[src/rtl/bitonic_seq_builder.sv]
// -----------------------------------------------------------------------------
// bitonic_seq_builder
//
// Serial-to-parallel front end for the bitonic merge pipeline. A frame is K
// signed 16-bit samples made of two pre-sorted runs of K/2 samples each. Run A
// is packed into lanes 0..K/2-1 in arrival order. Run B is packed lane-reversed
// into lanes K-1..K/2. The packed word is therefore bitonic.
//
// Each run is checked for monotonicity in the direction set by SORTDIR. The
// result travels with the frame as m_err. Every emitted frame carries an 8-bit
// sequence tag. A load buffer and an output register form a two-deep pipeline,
// so the next frame can load while the previous one waits for m_ready.
//
// Parameters
//   K        lanes per frame (power of two, >= 2)
//   SORTDIR  0: runs must be non-decreasing, 1: runs must be non-increasing
//
// Ports
//   clk      clock
//   rst      asynchronous active-high reset
//   s_valid  input sample valid
//   s_ready  input can accept a sample (combinational)
//   s_data   signed input sample
//   m_valid  output frame valid (registered)
//   m_ready  downstream accepts the frame
//   m_data   packed frame, lane i at [i*16 +: 16] (registered)
//   m_err    monotonicity violation seen in the frame on m_data (registered)
//   m_tag    sequence number of the frame on m_data (registered)
// -----------------------------------------------------------------------------
module bitonic_seq_builder #(
  parameter int K       = 8,
  parameter bit SORTDIR = 1'b0
) (
  input  logic              clk,
  input  logic              rst,
  input  logic              s_valid,
  output logic              s_ready,
  input  logic [15:0]       s_data,
  output logic              m_valid,
  input  logic              m_ready,
  output logic [K*16-1:0]   m_data,
  output logic              m_err,
  output logic [7:0]        m_tag
);

  localparam int            CW   = (K > 2) ? $clog2(K) : 1;
  localparam logic [CW-1:0] LAST = CW'(K - 1);
  localparam logic [CW-1:0] HALF = CW'(K / 2);

  // Returns 1 when cur breaks the required run ordering with respect to prev.
  // Equal samples never count as a violation.
  function automatic logic order_violation(input logic signed [15:0] cur,
                                           input logic signed [15:0] prev);
    logic bad;
    if (SORTDIR) begin
      bad = (cur > prev);
    end else begin
      bad = (cur < prev);
    end
    return bad;
  endfunction

  // Frame assembly state
  logic [CW-1:0]            cnt_q,       cnt_d;
  logic                     load_full_q, load_full_d;
  logic signed [15:0]       prev_q,      prev_d;
  logic                     err_acc_q,   err_acc_d;
  logic                     load_err_q,  load_err_d;
  logic [K-1:0][15:0]       lbuf_q,      lbuf_d;

  // Output stage state
  logic [7:0]               tag_cnt_q,   tag_cnt_d;
  logic                     m_valid_q,   m_valid_d;
  logic [K*16-1:0]          m_data_q,    m_data_d;
  logic                     m_err_q,     m_err_d;
  logic [7:0]               m_tag_q,     m_tag_d;

  // Handshake and datapath helpers
  logic                     out_free_s;
  logic                     accept_s;
  logic                     xfer_s;
  logic                     last_s;
  logic                     run_start_s;
  logic                     viol_s;
  logic                     frame_err_s;
  logic [CW-1:0]            lane_s;

  // Handshake decode: the output register is free when empty or draining, and
  // the load buffer can take a sample unless it holds a frame that cannot move.
  always_comb begin
    out_free_s  = !m_valid_q || m_ready;
    s_ready     = !load_full_q || out_free_s;
    accept_s    = s_valid && s_ready;
    xfer_s      = load_full_q && out_free_s;
    last_s      = (cnt_q == LAST);
    run_start_s = (cnt_q == '0) || (cnt_q == HALF);
  end

  // Lane selection: run A lands in natural order, run B lands mirrored from
  // the top lane downwards (index j >= K/2 goes to lane K-1-(j-K/2)).
  always_comb begin
    if (cnt_q < HALF) begin
      lane_s = cnt_q;
    end else begin
      lane_s = LAST - (cnt_q - HALF);
    end
  end

  // Monotonicity check. The first sample of each run has nothing to compare
  // with, and no compare crosses the A/B run boundary.
  always_comb begin
    if (accept_s && !run_start_s) begin
      viol_s = order_violation($signed(s_data), prev_q);
    end else begin
      viol_s = 1'b0;
    end
    // Index 0 starts a fresh frame, so the accumulated flag from the previous
    // frame is ignored there.
    if (cnt_q == '0) begin
      frame_err_s = viol_s;
    end else begin
      frame_err_s = err_acc_q | viol_s;
    end
  end

  // Load-side next state: sample counter, lane write, error accumulation and
  // the load_full flag that hands a complete frame to the output stage.
  always_comb begin
    cnt_d       = cnt_q;
    prev_d      = prev_q;
    err_acc_d   = err_acc_q;
    load_err_d  = load_err_q;
    lbuf_d      = lbuf_q;
    load_full_d = load_full_q;

    // The transfer reads lbuf_q, so a same-cycle write into lane 0 of the next
    // frame cannot corrupt the frame being moved out.
    if (xfer_s) begin
      load_full_d = 1'b0;
    end else begin
      load_full_d = load_full_q;
    end

    if (accept_s) begin
      lbuf_d[lane_s] = s_data;
      prev_d         = $signed(s_data);
      err_acc_d      = frame_err_s;
      if (last_s) begin
        cnt_d       = '0;
        load_full_d = 1'b1;
        load_err_d  = frame_err_s;
      end else begin
        cnt_d       = cnt_q + CW'(1);
      end
    end else begin
      cnt_d = cnt_q;
    end
  end

  // Output-side next state: capture a complete frame when the output register
  // is free, otherwise drop m_valid once it has been taken, otherwise hold.
  always_comb begin
    m_valid_d = m_valid_q;
    m_data_d  = m_data_q;
    m_err_d   = m_err_q;
    m_tag_d   = m_tag_q;
    tag_cnt_d = tag_cnt_q;

    if (xfer_s) begin
      m_valid_d = 1'b1;
      m_data_d  = lbuf_q;
      m_err_d   = load_err_q;
      m_tag_d   = tag_cnt_q;
      tag_cnt_d = tag_cnt_q + 8'd1;
    end else if (m_valid_q && m_ready) begin
      m_valid_d = 1'b0;
    end else begin
      m_valid_d = m_valid_q;
    end
  end

  // State registers with asynchronous reset; a reset mid-frame discards the
  // partial frame because cnt returns to 0.
  always_ff @(posedge clk or posedge rst) begin
    if (rst) begin
      cnt_q       <= '0;
      load_full_q <= 1'b0;
      prev_q      <= '0;
      err_acc_q   <= 1'b0;
      load_err_q  <= 1'b0;
      lbuf_q      <= '0;
      tag_cnt_q   <= 8'd0;
      m_valid_q   <= 1'b0;
      m_data_q    <= '0;
      m_err_q     <= 1'b0;
      m_tag_q     <= 8'd0;
    end else begin
      cnt_q       <= cnt_d;
      load_full_q <= load_full_d;
      prev_q      <= prev_d;
      err_acc_q   <= err_acc_d;
      load_err_q  <= load_err_d;
      lbuf_q      <= lbuf_d;
      tag_cnt_q   <= tag_cnt_d;
      m_valid_q   <= m_valid_d;
      m_data_q    <= m_data_d;
      m_err_q     <= m_err_d;
      m_tag_q     <= m_tag_d;
    end
  end

  // Drive the registered outputs.
  always_comb begin
    m_valid = m_valid_q;
    m_data  = m_data_q;
    m_err   = m_err_q;
    m_tag   = m_tag_q;
  end

endmodule

[config.mk]
export PLATFORM = ihp-sg13g2
export DESIGN_NAME = bitonic_seq_builder
export DESIGN_NICKNAME = d
export VERILOG_FILES = /design/src/rtl/bitonic_seq_builder.sv
export SDC_FILE = /design/constraint.sdc
export NUM_CORES = 1
export LEC_CHECK = 0
export CORE_ASPECT_RATIO = 0.8
export CORE_MARGIN = 20
export CORE_UTILIZATION = 55
export CTS_CLUSTER_DIAMETER = 200
export DETAILED_ROUTE_END_ITERATION = 16
export DONT_BUFFER_PORTS = 1
export PLACE_DENSITY = 0.73
export SLEW_MARGIN = 25
export SYNTH_ARGS = -nofsm -noshare
export SYNTH_HDL_FRONTEND = slang
export SYNTH_SLANG_ARGS = --single-unit
export TNS_END_PERCENT = 1
[constraint.sdc]
create_clock -name clk -period 16.8 [get_ports clk]
set_clock_uncertainty 0.2 [all_clocks]
set_input_delay 4.2 -clock clk [delete_from_list [all_inputs] [get_ports clk]]
set_output_delay 4.2 -clock clk [all_outputs]
set_load 0.01 [all_outputs]
==> impl_metrics.toml, run 1 <==
[routing]
routed_via_density = 7.22
wl_per_cell_um = 44.8
drt_wl_total_um = 37500
drc = 0
firstDrtPassIters = 4
top_layer = "Metal5"
routed-wl-metal4_um = 520
vias = 6049
ant_nets = 0
wl_metal3_um = 17700
wirelength_metal2_um = 19300
initialDrtViolationCount = 264

[floorplanning]
core_region_area_mm2 = 0.0372
ios = 159
n_tap_cell = 0
rows = 45
initial_core_util_pct = 56.8
design.die.area_mm2 = 0.0559
die_y_um = 215
die_x_um = 259

[run]
drv_cap = 0

[cts]
root_buffer = "buf_8"
hold_buffers = 0
cts.sinks = 296
ctsResizeCount = 0
cts_made_buffers = 46
clk_latency_ns = 0.30
h-tree-depth = 3
cts_setup_buffers = 0
clk_pin_slew_ns = 0.02
cts_tree = "done"
clk_path_buf_depth = 3

[pwr]
p_seq_share_pct = 64.0
powerDensity_mw_per_mm2 = 105
p_leak_nw = 1080
netSwitchingPower_w = 0.000471
p_comb_share_pct = 12.2
p_sw_share_pct = 19.3
peakVddDrop_mv = 0.964
p_int_w = 0.00197
clock_power_share_pct = 23.8

[timing]
finalCriticalPeriod_ns = 8.83
finalSetupTns_ns = 0
slew_headroom_pct = 69.4
rsz0062_at_grt = "no"
hold_viol = 0
timing.final.crit_share_pct = 52.6
clock.fmax_mhz = 113
drv_fanout = 0
finalSetupViolCount = 0
maxSlewViolCount = 0
tightest_slew_ns = 0.766

[grt]
grt_pass1_wl_um = 55800
antenna_found_initial = 0
grt_max_degree = 13
grt.total_usage_pct = 8.87
first_global_vias = 6755
overflow = 0

[place]
portBuffers = 0
gp_congestion = 0.547
dp_cells = 789
hpwlAfterDp_um = 27100

[critical_path]
crit_family = "simple AND/OR/NAND/NOR gates"
crit_buf_inv = 0
worstPathCellList = "nand3b_1"
end_kind = "primary output"
worstPathArrival_ns = 4.43
startpoint_type = "input pin"
cp_max_fo = 4
cp_slowest_stage_delay_ns = 0.23
worst_path_max_delay_cell = "nand3b_1"
crit_type = "input pin to primary output"
crit_required_ns = 12.40

[logic_synthesis]
ys.flop_type = "dfrbpq_1"
ys_ff_latch = 296
syn-cell-area_mm2 = 0.0212
seq_area_frac_synth_pct = 68.5
synth_fp_nets = 773
avgSynthCellArea_um2 = 28.1
synth_cell_types = 28
synth_cells = 753
yosysWarningCount = 1

[cells_and_area]
seq_area_mm2 = 0.0145
drive_gt1_share_pct = 6.44
fill_cells = 1600
diodes = 0
syn_to_final_growth_pct = 9.73
nNetsFinal = 857
stdcell_count = 838
multiInputGateArea_mm2 = 0.00602

[status]
status = "completed"

[hold_path]
worstHoldPathType = "flip-flop to flip-flop"
[routing by layer]
layer   vias to the layer above  global-route usage, %
Metal2                     2955                   21.3
Metal3                       62                   14.8
Metal4                        2                  0.247
Metal1                     3030                      -
Metal5                        -                      0
[flip-flops by register name (all words and copies together), names as in the netlist]
name and flops:
prev_q 16, tag_cnt_q 8, err_acc_q 1, m_data 128
cnt_q 3, m_err 1, load_err_q 1, load_full_q 1
lbuf_q 128, m_tag 8, m_valid 1
[synthesized netlist by cell type (7+ instances only)]
cell type  instances  area [um^2]
mux2_1           259         4700
buf_4              8          116
o21ai_1           28          254
buf_8              7          165
buf_1             26          189
nand2_1           31          225
inv_1              7         38.1
nand2b_1          16          145
dfrbpq_1         296        14500
xnor2_1           11          160
nor2b_1           15          136
buf_2             10         90.7
[power by group through the flow]
stage | combinational, W | sequential (W) | clock, W
6_report | 0.000298 | 0.00156 | 0.000581
4_1_cts | 0.000299 | 0.00157 | 0.000584
3_3_place_gp | 0.000284 | 0.00157 | 0
3_5_place_dp | 0.000298 | 0.00158 | 0
2_1_floorplan | 0.000274 | 0.00151 | 0
5_1_grt | 0.000327 | 0.00159 | 0.000610
[metrics by stage]
| stage | power, W | setup WS, ns | cell area [um^2] | hold slack (ns) | utilization [%] |
|---|---|---|---|---|---|
| global placement | 0.00185 | 7.97 | 21200 | 0.0701 | 56.9 |
| CTS | 0.00246 | 7.96 | 23200 | 0.0831 | 62.4 |
| floorplan | 0.00179 | 7.20 | 21200 | 0.0601 | - |
| global route | 0.00253 | 7.95 | 23200 | 0.0896 | 62.4 |
| finish | 0.00244 | 7.97 | 23200 | 0.0828 | 62.4 |
| detailed placement | 0.00187 | 7.96 | 21200 | 0.0753 | 56.9 |
[cell usage in the layout, fill, tap and decap left out, drive strengths merged]
cell,n
or4,1
mux2,259
a21oi,3
nor4,2
nand4,5
a221oi,2
nand3,6
xor2,1
nand2,32
a22oi,2
dfrbpq,296
o21ai,28
xnor2,11
buf,137
and2,5
nor2b,15
nand2b,17
nor2,6
inv,7
nor3,1
nand3b,2
[worst reg2reg max path: cells and delay by family, from the launching register on]
| kind | cells | stage delay (ns) |
|---|---|---|
| AND/OR/NAND/NOR | 3 | 1.03 |
| buffers and inverters | 2 | 0.54 |
| multiplexers | 1 | 0.17 |
| flip-flops | 1 | 0.21 |
[cell type report]
type / instances / area share, %
clock buffer: 49 / 8.73
sequential: 296 / 62.4
inverter: 7 / 0.164
multi-input combinational: 398 / 25.9
timing repair buffer: 88 / 2.75
[path summary, 6_finish.rpt]
kind | from | end | slack, ns | cells past startpoint
setup / recovery | m_ready | s_ready | 7.97 | 1
hold / removal | tag_cnt_q[7] | tag_cnt_q[7] | 0.08 | 1
setup reg to reg | m_valid | lbuf_q[65] | 14.53 | 6
hold reg to reg | tag_cnt_q[7] | tag_cnt_q[7] | 0.08 | 1
max in group asynchronous | rst | lbuf_q[116] | 11.15 | 6
min in group asynchronous | rst | m_data[1] | 3.99 | 1
[cell families (layout without fill, tap and decap cells)]
kind of cell / after synthesis / after routing / share of synthesized area (%)
AO/OA/AOI/OAI: 35 / 35 / 1.57
XOR/XNOR: 12 / 12 / 0.823
buffers and inverters: 59 / 144 / 3.04
flip-flops: 296 / 296 / 68.5
multiplexers: 259 / 259 / 22.2
AND/OR/NAND/NOR: 92 / 92 / 3.83
No activity file was read; power rests on OpenSTA's default activity.
==> inputs of run 2 (changes only) <==
Settings changed: ABC_AREA from default to 1, PLACE_DENSITY 0.73 to 0.76.
Clock period 16.8 ns to 7.7 ns, I/O delays scaled along.
==> impl_metrics.toml, run 2 <==
[cells_and_area]
drive_gt1_share_pct = 7.73
finalInstanceArea_mm2 = 0.0235
diodes = 0
mostFrequentLayoutCells = "dfrbpq_1, nand2_1, o21ai_1"
syn_to_final_growth_pct = 10.5
final_common_cell = "dfrbpq_1"
fill_cells = 1680
nNetsFinal = 1132
stdcell_count = 1113

[logic_synthesis]
yosys-top-cells-area = "dfrbpq_1, o21ai_1, mux2_1"
yosys.area_share.simple_pct = 9.32
ys.flop_type = "dfrbpq_1"
synth_compound_area_share_pct = 9.28
ys_ff_latch = 296
yosysWarningCount = 1
synth_cells = 1004
yosysTopAreaCell = "dfrbpq_1"
synth_fp_nets = 1024
yosys-top-cells-count = "dfrbpq_1, nand2_1, o21ai_1, inv_1, mux2_1"
synth_comb_area_leader = "simple AND/OR/NAND/NOR gates"
yosysTopAreaCellShare_pct = 68.1
synthMuxAreaShare_pct = 7.08
avgSynthCellArea_um2 = 21.2
synth_cell_types = 28
seq_area_frac_synth_pct = 68.1
syn-cell-area_mm2 = 0.0213
synth_xor_area_share_pct = 0.682
synth.most_common_cell = "dfrbpq_1"

[grt]
grt_max_degree = 9
grt_pass1_wl_um = 56700
grt.total_usage_pct = 8.88
overflow = 0
antenna_found_initial = 0
first_global_vias = 7476

[floorplanning]
ios = 159
n_tap_cell = 0
design.die.area_mm2 = 0.0561
die_y_um = 216
core_region_area_mm2 = 0.0373
initial_core_util_pct = 57.0
rows = 45
die_x_um = 260

[critical_path]
crit_required_ns = 5.58
worst_path_max_delay_cell = "nand3_1"
reg2reg_depth = 9
crit_type = "input pin to primary output"
worstPathArrival_ns = 2.13
crit_buf_inv = 1
crit_family = "simple AND/OR/NAND/NOR gates"
cp_slowest_stage_delay_ns = 0.18
crit_cells = 2
cp_max_fo = 3
end_kind = "primary output"
startpoint_type = "input pin"
worstPathCellList = "inv_2 > nand3_1"

[timing]
rsz0062_at_grt = "no"
clock.fmax_mhz = 235
tightest_slew_ns = 0.400
timing.final.crit_share_pct = 55.3
hold_viol = 0
slew_headroom_pct = 84.1
hold_ws_ns = 0.0767
finalSetupViolCount = 0
drv_fanout = 0
finalSetupTns_ns = 0
finalCriticalPeriod_ns = 4.26
maxSlewViolCount = 0

[place]
hpwlAfterDp_um = 28300
portBuffers = 0
gp_congestion = 0.556
placed_area_mm2 = 0.0215
dp_cells = 1064

[pwr]
finalPower_w = 0.00521
netSwitchingPower_w = 0.00109
p_leak_nw = 1040
peakVddDrop_mv = 2.20
p_comb_share_pct = 12.1
powerDensity_mw_per_mm2 = 222
clock_power_share_pct = 24.3
p_seq_share_pct = 63.6
p_int_w = 0.00412
p_sw_share_pct = 21.0

[routing]
routed_via_density = 6.47
vias = 7203
wl_per_cell_um = 34.3
top_layer = "Metal4"
routed-wl-metal4_um = 488
wl_metal3_um = 18500
wirelength_metal2_um = 19200
drt_wl_total_um = 38200
drc = 0
firstDrtPassIters = 4
ant_nets = 0
initialDrtViolationCount = 298

[cts]
root_buffer = "buf_8"
cts_made_buffers = 46
cts_tree = "done"
cts_setup_buffers = 0
clk_pin_slew_ns = 0.02
cts.sinks = 296
h-tree-depth = 3
clk_latency_ns = 0.30
hold_buffers = 0
ctsResizeCount = 0
clk_path_buf_depth = 3

[status]
status = "completed"

[run]
drv_cap = 0

[hold_path]
worstHoldPathType = "flip-flop to flip-flop"
hold_depth = 1
-- run 2: area by class of cell --
type | instances | area [um^2] | share of cell area (%)
Multi-Input combinational cell | 559 | 5610 | 23.9
Sequential cell | 296 | 14500 | 61.7
Clock buffer | 49 | 2030 | 8.62
Timing Repair Buffer | 116 | 842 | 3.58
Inverter | 93 | 533 | 2.27
-- run 2: kinds of logic (layout without fill, tap and decap cells) --
| logic type | after synthesis | after routing |
|---|---|---|
| AO/OA/AOI/OAI | 215 | 215 |
| XOR/XNOR | 10 | 10 |
| buffers and inverters | 149 | 258 |
| flip-flops | 296 | 296 |
| multiplexers | 83 | 83 |
| AND/OR/NAND/NOR | 251 | 251 |
-- run 2: worst paths after layout --
kind | from | end | slack [ns]
setup / recovery | m_ready | s_ready | 3.44
hold / removal | tag_cnt_q[3] | tag_cnt_q[3] | 0.08
setup reg to reg | m_valid | m_data[44] | 5.54
hold reg to reg | tag_cnt_q[3] | tag_cnt_q[3] | 0.08
max in group asynchronous | rst | m_data[1] | 4.39
min in group asynchronous | rst | lbuf_q[44] | 1.89
-- run 2: layer usage --
layer / track usage (%) / up-vias
Metal4: 0.135 / 0
Metal2: 20.6 / 3379
Metal5: 0 / -
Metal3: 15.4 / 79
Metal1: - / 3745
-- run 2: through the flow --
| stage | setup slack (ns) | util, % |
|---|---|---|
| after global routing | 3.41 | 63.0 |
| after floorplan | 0.374 | - |
| after global placement | 3.44 | 57.6 |
| after detailed placement | 3.44 | 57.6 |
| final | 3.44 | 63.0 |
| after CTS | 3.44 | 63.0 |
-- run 2: power by group through the flow --
| stage | clock network [W] | logic (W) | registers (W) |
|---|---|---|---|
| floorplan | 0 | 0.000533 | 0.00324 |
| global placement | 0 | 0.000594 | 0.00334 |
| detailed placement | 0 | 0.000627 | 0.00335 |
| CTS | 0.00127 | 0.000633 | 0.00334 |
| global route | 0.00132 | 0.000715 | 0.00338 |
| finish | 0.00127 | 0.000632 | 0.00331 |
